### src/rtl/conversor_binario_bcd_seq_if.sv
// rtl/conversor_binario_bcd_seq_if.sv - start/busy/done handshake bundle for the binary-to-BCD converter
interface conversor_binario_bcd_seq_if #(
  parameter int BIN_W  = 7,
  parameter int DIGITS = 2
);
  logic                  start;
  logic [BIN_W-1:0]      bin_in;
  logic                  busy;
  logic                  done;
  logic [4*DIGITS-1:0]   bcd_out;
  logic                  overflow;

  // requester side: issues operands and watches for the result
  modport master (
    output start,
    output bin_in,
    input  busy,
    input  done,
    input  bcd_out,
    input  overflow
  );

  // converter side
  modport slave (
    input  start,
    input  bin_in,
    output busy,
    output done,
    output bcd_out,
    output overflow
  );
endinterface

### src/rtl/conversor_binario_bcd_seq.sv
// rtl/conversor_binario_bcd_seq.sv - sequential double-dabble binary-to-BCD converter with saturation
module conversor_binario_bcd_seq #(
  parameter int BIN_W  = 7,
  parameter int DIGITS = 2
) (
  input  logic                         clk,
  input  logic                         rst_n,
  conversor_binario_bcd_seq_if.slave   bus
);

  localparam int SCR_W = 4 * DIGITS;
  localparam int CNT_W = $clog2(BIN_W + 1);

  function automatic int pow10(input int n);
    int r;
    r = 1;
    for (int i = 0; i < n; i++) r = r * 10;
    return r;
  endfunction

  // largest value the digit field can show; anything above saturates to all nines
  localparam int MAX = pow10(DIGITS) - 1;

  localparam logic [1:0] IDLE   = 2'd0;
  localparam logic [1:0] SHIFT  = 2'd1;
  localparam logic [1:0] FINISH = 2'd2;

  localparam logic [CNT_W-1:0] CNT_LOAD = CNT_W'(BIN_W);
  localparam logic [CNT_W-1:0] CNT_LAST = CNT_W'(1);
  localparam logic [SCR_W-1:0] NINES    = {DIGITS{4'h9}};

  logic [1:0]              state;
  logic [CNT_W-1:0]        cnt;
  logic [BIN_W-1:0]        operand;
  logic [SCR_W-1:0]        scratch;
  logic [SCR_W-1:0]        scratch_adj;
  logic [SCR_W+BIN_W-1:0]  shifted;
  logic                    ovf_pend;
  logic [31:0]             bin_ext;
  logic                    accept;

  logic                    busy_r;
  logic                    done_r;
  logic                    ovf_r;
  logic [SCR_W-1:0]        bcd_r;

  assign accept  = (state == IDLE) && bus.start;
  assign bin_ext = 32'(bus.bin_in);

  // add-3 correction on every nibble that would reach 10 or more after doubling
  always_comb begin
    scratch_adj = scratch;
    for (int i = 0; i < DIGITS; i++) begin
      if (scratch[4*i +: 4] >= 4'd5) scratch_adj[4*i +: 4] = scratch[4*i +: 4] + 4'd3;
    end
  end

  // the bit leaving the top of the scratch is dropped; it only exists for saturating inputs
  assign shifted = {scratch_adj, operand} << 1;

  // control FSM: IDLE -> SHIFT (BIN_W cycles) -> FINISH (1 cycle) -> IDLE
  always_ff @(posedge clk or negedge rst_n) begin
    if (!rst_n) begin
      state <= IDLE;
      cnt   <= '0;
    end else begin
      case (state)
        IDLE: begin
          if (bus.start) begin
            state <= SHIFT;
            cnt   <= CNT_LOAD;
          end
        end
        SHIFT: begin
          cnt <= cnt - CNT_LAST;
          if (cnt == CNT_LAST) state <= FINISH;
        end
        FINISH: begin
          state <= IDLE;
        end
        default: begin
          state <= IDLE;
          cnt   <= '0;
        end
      endcase
    end
  end

  // datapath: operand/scratch shift register and pending-overflow flag
  always_ff @(posedge clk or negedge rst_n) begin
    if (!rst_n) begin
      operand  <= '0;
      scratch  <= '0;
      ovf_pend <= 1'b0;
    end else if (accept) begin
      operand  <= bus.bin_in;
      scratch  <= '0;
      ovf_pend <= (bin_ext > 32'(MAX));
    end else if (state == SHIFT) begin
      {scratch, operand} <= shifted;
    end
  end

  // registered outputs: result and overflow only move on the FINISH edge
  always_ff @(posedge clk or negedge rst_n) begin
    if (!rst_n) begin
      busy_r <= 1'b0;
      done_r <= 1'b0;
      ovf_r  <= 1'b0;
      bcd_r  <= '0;
    end else begin
      done_r <= 1'b0;
      if (accept) begin
        busy_r <= 1'b1;
      end else if (state == FINISH) begin
        busy_r <= 1'b0;
        done_r <= 1'b1;
        ovf_r  <= ovf_pend;
        bcd_r  <= ovf_pend ? NINES : scratch;
      end
    end
  end

  assign bus.busy     = busy_r;
  assign bus.done     = done_r;
  assign bus.overflow = ovf_r;
  assign bus.bcd_out  = bcd_r;

endmodule
### src/flat_wrapper.sv
// flat-port wrapper written by rule: the top's interface ports become plain ports
module conversor_binario_bcd_seq_flat 
#(
  parameter int BIN_W  = 7,
  parameter int DIGITS = 2
)
  (clk, rst_n, bus_start, bus_bin_in, bus_busy, bus_done, bus_bcd_out, bus_overflow);
  conversor_binario_bcd_seq_if #(.BIN_W(BIN_W), .DIGITS(DIGITS)) bus_i ();
  input  logic clk;
  input  logic rst_n;
  input wire logic [$bits(bus_i.start)-1:0] bus_start;
  input wire logic [$bits(bus_i.bin_in)-1:0] bus_bin_in;
  output wire logic [$bits(bus_i.busy)-1:0] bus_busy;
  output wire logic [$bits(bus_i.done)-1:0] bus_done;
  output wire logic [$bits(bus_i.bcd_out)-1:0] bus_bcd_out;
  output wire logic [$bits(bus_i.overflow)-1:0] bus_overflow;
  assign bus_i.start = bus_start;
  assign bus_i.bin_in = bus_bin_in;
  assign bus_busy = bus_i.busy;
  assign bus_done = bus_i.done;
  assign bus_bcd_out = bus_i.bcd_out;
  assign bus_overflow = bus_i.overflow;
  conversor_binario_bcd_seq #(.BIN_W(BIN_W), .DIGITS(DIGITS)) u_core (.clk(clk), .rst_n(rst_n), .bus(bus_i));
endmodule
### config.mk
export PLATFORM = asap7
export DESIGN_NAME = conversor_binario_bcd_seq_flat
export DESIGN_NICKNAME = d
export VERILOG_FILES = /design/src/rtl/conversor_binario_bcd_seq_if.sv /design/src/rtl/conversor_binario_bcd_seq.sv /design/src/flat_wrapper.sv
export SDC_FILE = /design/constraint.sdc
export NUM_CORES = 1
export LEC_CHECK = 0
export ABC_AREA = 1
export BUFFER_PORTS_ARGS = -buffer_cell BUFx2_ASAP7_75t_R
export CORE_ASPECT_RATIO = 0.75
export CORE_MARGIN = 1
export CORE_UTILIZATION = 38
export CORNER = TC
export DETAILED_ROUTE_END_ITERATION = 6
export GPL_ROUTABILITY_DRIVEN = 0
export MAX_ROUTING_LAYER = M5
export PLACE_DENSITY_LB_ADDON = 0.15
export SLEW_MARGIN = 20
export SYNTH_ARGS = -nofsm -noshare
export SYNTH_HDL_FRONTEND = slang
export SYNTH_SLANG_ARGS = --single-unit
### constraint.sdc
# times in ps, capacitances in fF
create_clock -name clk -period 340 [get_ports clk]
set_input_delay 34 -clock clk [delete_from_list [all_inputs] [get_ports clk]]
set_output_delay 34 -clock clk [all_outputs]
set_load 1 [all_outputs]
==> results.sh, run 1 <==
export IMPL_synthTopCellsByCount="DFFASRHQNx1, INVx1, NAND2x1"
export IMPL_max_slew_margin_pct=54.9
export IMPL_leakagePower_nw=16.2
export IMPL_worst_pin_slew_ps=144
export IMPL_grt_overflow=0
export IMPL_wl_per_cell_um=1.51
export IMPL_r2r_start="u_core.state[1]"
export IMPL_cts_root_buf="BUFx2"
export IMPL_m2_length_um=160
export IMPL_setup_viol=0
export IMPL_syn_area_per_cell_um2=0.152
export IMPL_yosysTopAreaCellShare_pct=51.0
export IMPL_drc=0
export IMPL_crit_path_end_kind="register"
export IMPL_required_ps=373
export IMPL_drt_first_iter_violations=22
export IMPL_core_area_um2=61.2
export IMPL_path_clk_slew_ps=29
export IMPL_htree_levels=2
export IMPL_nets=219
export IMPL_placed_cells=250
export IMPL_period_needed_ps=256
export IMPL_fin_ws_ps=83.8
export IMPL_hpwl_um=286
export IMPL_ys_seq_area_share_pct=51.0
export IMPL_synth_seq_cells=32
export IMPL_firstDrtPassIters=3
export IMPL_crit_path_cell_trace="NAND2x1 -> NOR2x1 -> OR3x1 -> OAI21x1"
export IMPL_cts_setup_buffers=0
export IMPL_synth_most_common_cell="DFFASRHQNx1"
export IMPL_start_util_pct=38.8
export IMPL_fin_cells=260
export IMPL_rows=25
export IMPL_final_area_um2=28.1
export IMPL_synth_area_leaders="DFFASRHQNx1, NAND2x1, INVx1"
export IMPL_ios=21
export IMPL_cts_buffer_depth=2
export IMPL_grt_pass1_wl_um=660
export IMPL_grt_start_max_net_pins=33
export IMPL_slew_violations=0
export IMPL_ys_flop_type="DFFASRHQNx1"
export IMPL_die_x_um=11.1
export IMPL_via_per_inst=5.86
export IMPL_slowest_stage="DFFASRHQNx1"
export IMPL_synth_top_area_cell="DFFASRHQNx1"
export IMPL_critical_path_depth=4
export IMPL_fin_skew_ps=3.65
export IMPL_diodes=0
export IMPL_syn2layout_area_growth_pct=18.3
export IMPL_p_per_area_nw_per_um2=19300
export IMPL_grt_pass1_vias=1423
export IMPL_max_freq_mhz=3900
export IMPL_numPortBuffers=20
export IMPL_die_height_um=8.85
export IMPL_dr_wl_m4_um=21
export IMPL_yosys_warnings=1
export IMPL_ant_nets=0
export IMPL_synth_async_reset_ratio_pct=100
export IMPL_cp_start_kind="register"
export IMPL_critPathKind="register to register"
export IMPL_die_area_um2=98.5
export IMPL_cap_violations=0
export IMPL_drt_total_wl_um=393
export IMPL_syn_area_um2=23.8
export IMPL_wl_m3_um=193
export IMPL_track_usage_pct=6.91
export IMPL_drive_gt1_share_pct=23.8
export IMPL_cts_buffers=5
export IMPL_cts_sinks=32
export IMPL_synthDistinctLibCells=29
export IMPL_post_route_period_util_pct=75.3
export IMPL_holdCritPathClass="primary input to asynchronous set/reset pin"
export IMPL_tns_ps=0
export IMPL_hold_viol=0
export IMPL_critPathMaxFanout=12
export IMPL_postPlaceCellArea_um2=27.3
export IMPL_cts_tree="done"
export IMPL_rsz0062_at_grt="false"
export IMPL_post_synth_inst_count=156
export IMPL_r2r_cells=4
export IMPL_cp_slowest_stage_delay_ps=82
export IMPL_outcome="complete, no violations"
export IMPL_path_delay_family="simple AND/OR/NAND/NOR gates"
export IMPL_crit_buf_inv=0
export IMPL_vdd_ir_drop_max_mv=3.71
export IMPL_crit_path_start="u_core.state[1]"
export IMPL_cp_data_arrival_time_ps=289
export IMPL_pre_cts_ws_ps=86.8
export IMPL_clk_latency_ps=50
export IMPL_vias=1524
-- stage by stage --
stage | power [mW] | util [%] | hold WS [ps]
floorplan | 0.449 | - | 12.8
global placement | 0.477 | 44.6 | 57.5
detailed placement | 0.480 | 44.6 | 58.5
CTS | 0.546 | 45.9 | 2.94
global route | 0.565 | 45.9 | 1.60
finish | 0.542 | 45.9 | 3.54
-- metal layers --
metal  GRT usage [%]  part of all wire [%]  up-vias
M1                 -                     -      570
M2              11.9                    41      868
M3              10.3                    49       61
M4              1.85                   5.3       25
M5              1.96                   4.3        0
M6                 -                     0        0
M7                 -                     0        -
-- power breakdown --
part | internal (mW) | leakage, nW | switching, mW
logic | 0.115 | 10.1 | 0.149
registers | 0.174 | 5.32 | 0.0369
clock network | 0.0305 | 0.716 | 0.0365
-- logic make-up (layout without fill, tap and decap cells) --
logic type / count (synthesis) / after routing / synth area share, %
xor+xnor: 3 / 3 / 2.02
buf+inv: 39 / 62 / 9.26
other cells: 1 / 32 / 0.184
flops: 32 / 32 / 51.0
compound gates: 44 / 44 / 22.4
simple gates: 37 / 37 / 15.1
-- registers in the layout, summed over array words and instances (netlist names) --
register             flops
u_core.bus.bcd_out       8
u_core.bus.busy          1
u_core.bus.done          1
u_core.bus.overflow      1
u_core.cnt               3
u_core.operand           7
u_core.ovf_pend          1
u_core.scratch           8
u_core.state             2
-- layout by cell type, fill, tap and decap left out --
cell / netlist / layout
DFFASRHQNx1: 32 / 32
TIEHIx1: 1 / 32
INVx1: 30 / 30
BUFx2: 4 / 29
NAND2x1: 18 / 18
AO21x1: 9 / 9
OAI21x1: 8 / 8
AOI22x1: 8 / 8
AOI21x1: 7 / 7
NAND2x2: 4 / 4
AND2x2: 4 / 4
AO22x1: 4 / 4
AO22x2: 3 / 3
NOR2x1: 3 / 3
OAI22x1: 3 / 3
OR3x1: 3 / 3
XNOR2x2: 2 / 2
AND3x1: 2 / 2
INVx3: 1 / 1
AND2x4: 1 / 1
INVx2: 1 / 1
XOR2x2: 1 / 1
NAND3x1: 1 / 1
OA21x2: 1 / 1
OA211x2: 1 / 1
OR2x2: 1 / 1
BUFx8: 0 / 1
-- worst paths after layout --
| kind | end | slack [ps] |
|---|---|---|
| min reg2reg | u_core.bus.bcd_out[7] | 56 |
| min | u_core.bus.bcd_out[6] | 4 |
| min in group clk | u_core.operand[4] | 5 |
| max | u_core.scratch[4] | 84 |
| max in group asynchronous | u_core.cnt[0] | 302 |
| max reg2reg | u_core.scratch[4] | 84 |
-- final cells by class --
cell class	count	area, um^2
flip-flops and latches	32	12.1
well taps	50	1.46
multi-input cells	84	9.40
tie cells	32	1.40
repair buffers	22	1.60
fillers	325	33.1
clock buffers	8	0.685
inverters	32	1.44
-- what timing repair did --
action / CTS / global route
resized for setup: 0 / 0
endpoints found under the hold margin: 2 / 0
hold buffers: 2 / 0
No activity file was read; power rests on OpenSTA's default activity.
==> run 2: changes to the inputs <==
==> constraint.sdc (replaced) <==
# times in ps, capacitances in fF
create_clock -name clk -period 232 [get_ports clk]
set_input_delay 23.2 -clock clk [delete_from_list [all_inputs] [get_ports clk]]
set_output_delay 23.2 -clock clk [all_outputs]
set_load 1 [all_outputs]
==> results.sh, run 2 (synthesis gave the netlist of run 1 again) <==
export IMPL_vdd_ir_drop_max_mv=5.63
export IMPL_drc=0
export IMPL_cts_buffers=5
export IMPL_syn2layout_area_growth_pct=22.9
export IMPL_wl_per_cell_um=1.48
export IMPL_ant_nets=0
export IMPL_critPathMaxFanout=6
export IMPL_track_usage_pct=7.39
export IMPL_multi_input_area_um2=9.40
export IMPL_numPortBuffers=20
export IMPL_fin_skew_ps=4.68
export IMPL_grt_overflow=0
export IMPL_hpwl_um=297
export IMPL_p_per_area_nw_per_um2=27900
export IMPL_vias=1576
export IMPL_start_util_pct=38.8
export IMPL_grt_pass1_vias=1571
export IMPL_rsz0062_at_grt="false"
export IMPL_drt_first_iter_violations=41
export IMPL_ios=21
export IMPL_post_route_period_util_pct=96.6
export IMPL_cts_tree="done"
export IMPL_rows=25
export IMPL_cap_violations=0
export IMPL_cts_root_buf="BUFx2"
export IMPL_p_sw_share_pct=40.3
export IMPL_cts_sinks=32
export IMPL_die_x_um=11.1
export IMPL_drive_gt1_share_pct=28.3
export IMPL_pwr_share_clk_pct=11.8
export IMPL_setup_viol=0
export IMPL_crit_path_end_kind="register"
export IMPL_fillers=317
export IMPL_dr_wl_m4_um=19
export IMPL_slew_violations=0
export IMPL_critPathKind="register to register"
export IMPL_leakagePower_nw=17.7
export IMPL_max_slew_margin_pct=55.5
export IMPL_cts_buffer_depth=2
export IMPL_path_clk_slew_ps=29
export IMPL_tns_ps=0
export IMPL_cp_data_arrival_time_ps=256
export IMPL_hold_viol=0
export IMPL_die_height_um=8.85
export IMPL_final_cell_mix="BUFx2, DFFASRHQNx1, TIEHIx1, INVx1, NAND2x1"
export IMPL_final_util_pct=47.7
export IMPL_required_ps=264
export IMPL_pwr_share_comb_pct=51.1
export IMPL_m2_length_um=164
export IMPL_drt_total_wl_um=403
export IMPL_power_sequential_fraction_pct=37.1
export IMPL_max_freq_mhz=4460
export IMPL_grt_pass1_wl_um=711
export IMPL_htree_levels=2
export IMPL_cts_setup_buffers=0
export IMPL_final_common_cell="BUFx2"
export IMPL_clk_latency_ps=50
export IMPL_wl_m3_um=202
export IMPL_firstDrtPassIters=2
export IMPL_period_needed_ps=224
export IMPL_outcome="complete, no violations"
export IMPL_die_area_um2=98.5
export IMPL_diodes=0
export IMPL_seqCellArea_um2=12.1
export IMPL_nets=233
export IMPL_worst_pin_slew_ps=142
export IMPL_p_sw_uw=329
export IMPL_cp_start_kind="register"
export IMPL_p_int_uw=487
export IMPL_via_per_inst=5.77
export IMPL_core_area_um2=61.2
export IMPL_holdCritPathClass="primary input to register"
export IMPL_grt_start_max_net_pins=33
-- run 2: worst paths after layout --
| check | from | end | slack [ps] | cells past startpoint |
|---|---|---|---|---|
| worst max-delay path | u_core.state[1] | u_core.ovf_pend | 8 | 4 |
| worst min-delay path | bus_bin_in[0] | u_core.operand[0] | 7 | 3 |
| worst max register to register | u_core.state[1] | u_core.ovf_pend | 8 | 4 |
| worst min register to register | u_core.bus.overflow | u_core.bus.overflow | 57 | 1 |
| max in group asynchronous | rst_n | u_core.cnt[0] | 189 | 2 |
| min in group asynchronous | rst_n | u_core.bus.bcd_out[6] | 9 | 2 |
-- run 2: final cells by class --
type	instances	area share, %
clock buffers	7	2.20
inverters	32	4.94
multi-input cells	84	32.2
flip-flops and latches	32	41.5
well taps	50	4.99
tie cells	32	4.79
repair buffers	36	9.38
-- run 2: power by group through the flow --
stage / Sequential (mW) / Clock, mW / Combinational [mW]
floorplan: 0.300 / 0 / 0.357
global placement: 0.308 / 0 / 0.412
detailed placement: 0.308 / 0 / 0.416
CTS: 0.303 / 0.0990 / 0.419
global route: 0.307 / 0.103 / 0.443
finish: 0.302 / 0.0967 / 0.417
-- run 2: timing repair --
action | 4_1_cts | 5_1_grt
setup endpoints to repair | 0 | 0
gates resized for setup | 0 | 0
hold buffers | 8 | 0
hold endpoints to repair | 39 | 0
-- run 2: per-layer routing --
metal / share of wire (%) / GRT usage [%]
M7: 0 / -
M6: 0 / -
M5: 4.5 / 2.31
M4: 4.7 / 1.98
M3: 50 / 11.2
M2: 41 / 12.3
-- run 2: stage by stage --
stage               cells  setup slack, ps  total power [mW]  hold slack [ps]  cell area [um^2]
floorplan             187             15.2             0.657             2.04              25.1
detailed placement    258             7.61             0.724             49.2              28.0
global route          273             1.31             0.853             2.61              29.2
global placement      258             12.5             0.720             49.1              28.0
CTS                   273             9.66             0.821             4.62              29.2
finish                273             7.98             0.816             6.67              29.2
-- run 2: worst max-delay path: stages (launching register included) --
cell and delay (ps):
DFFASRHQNx1 82, NAND2x1 40, NOR2x1 34, BUFx3 33
OAI22x1 16
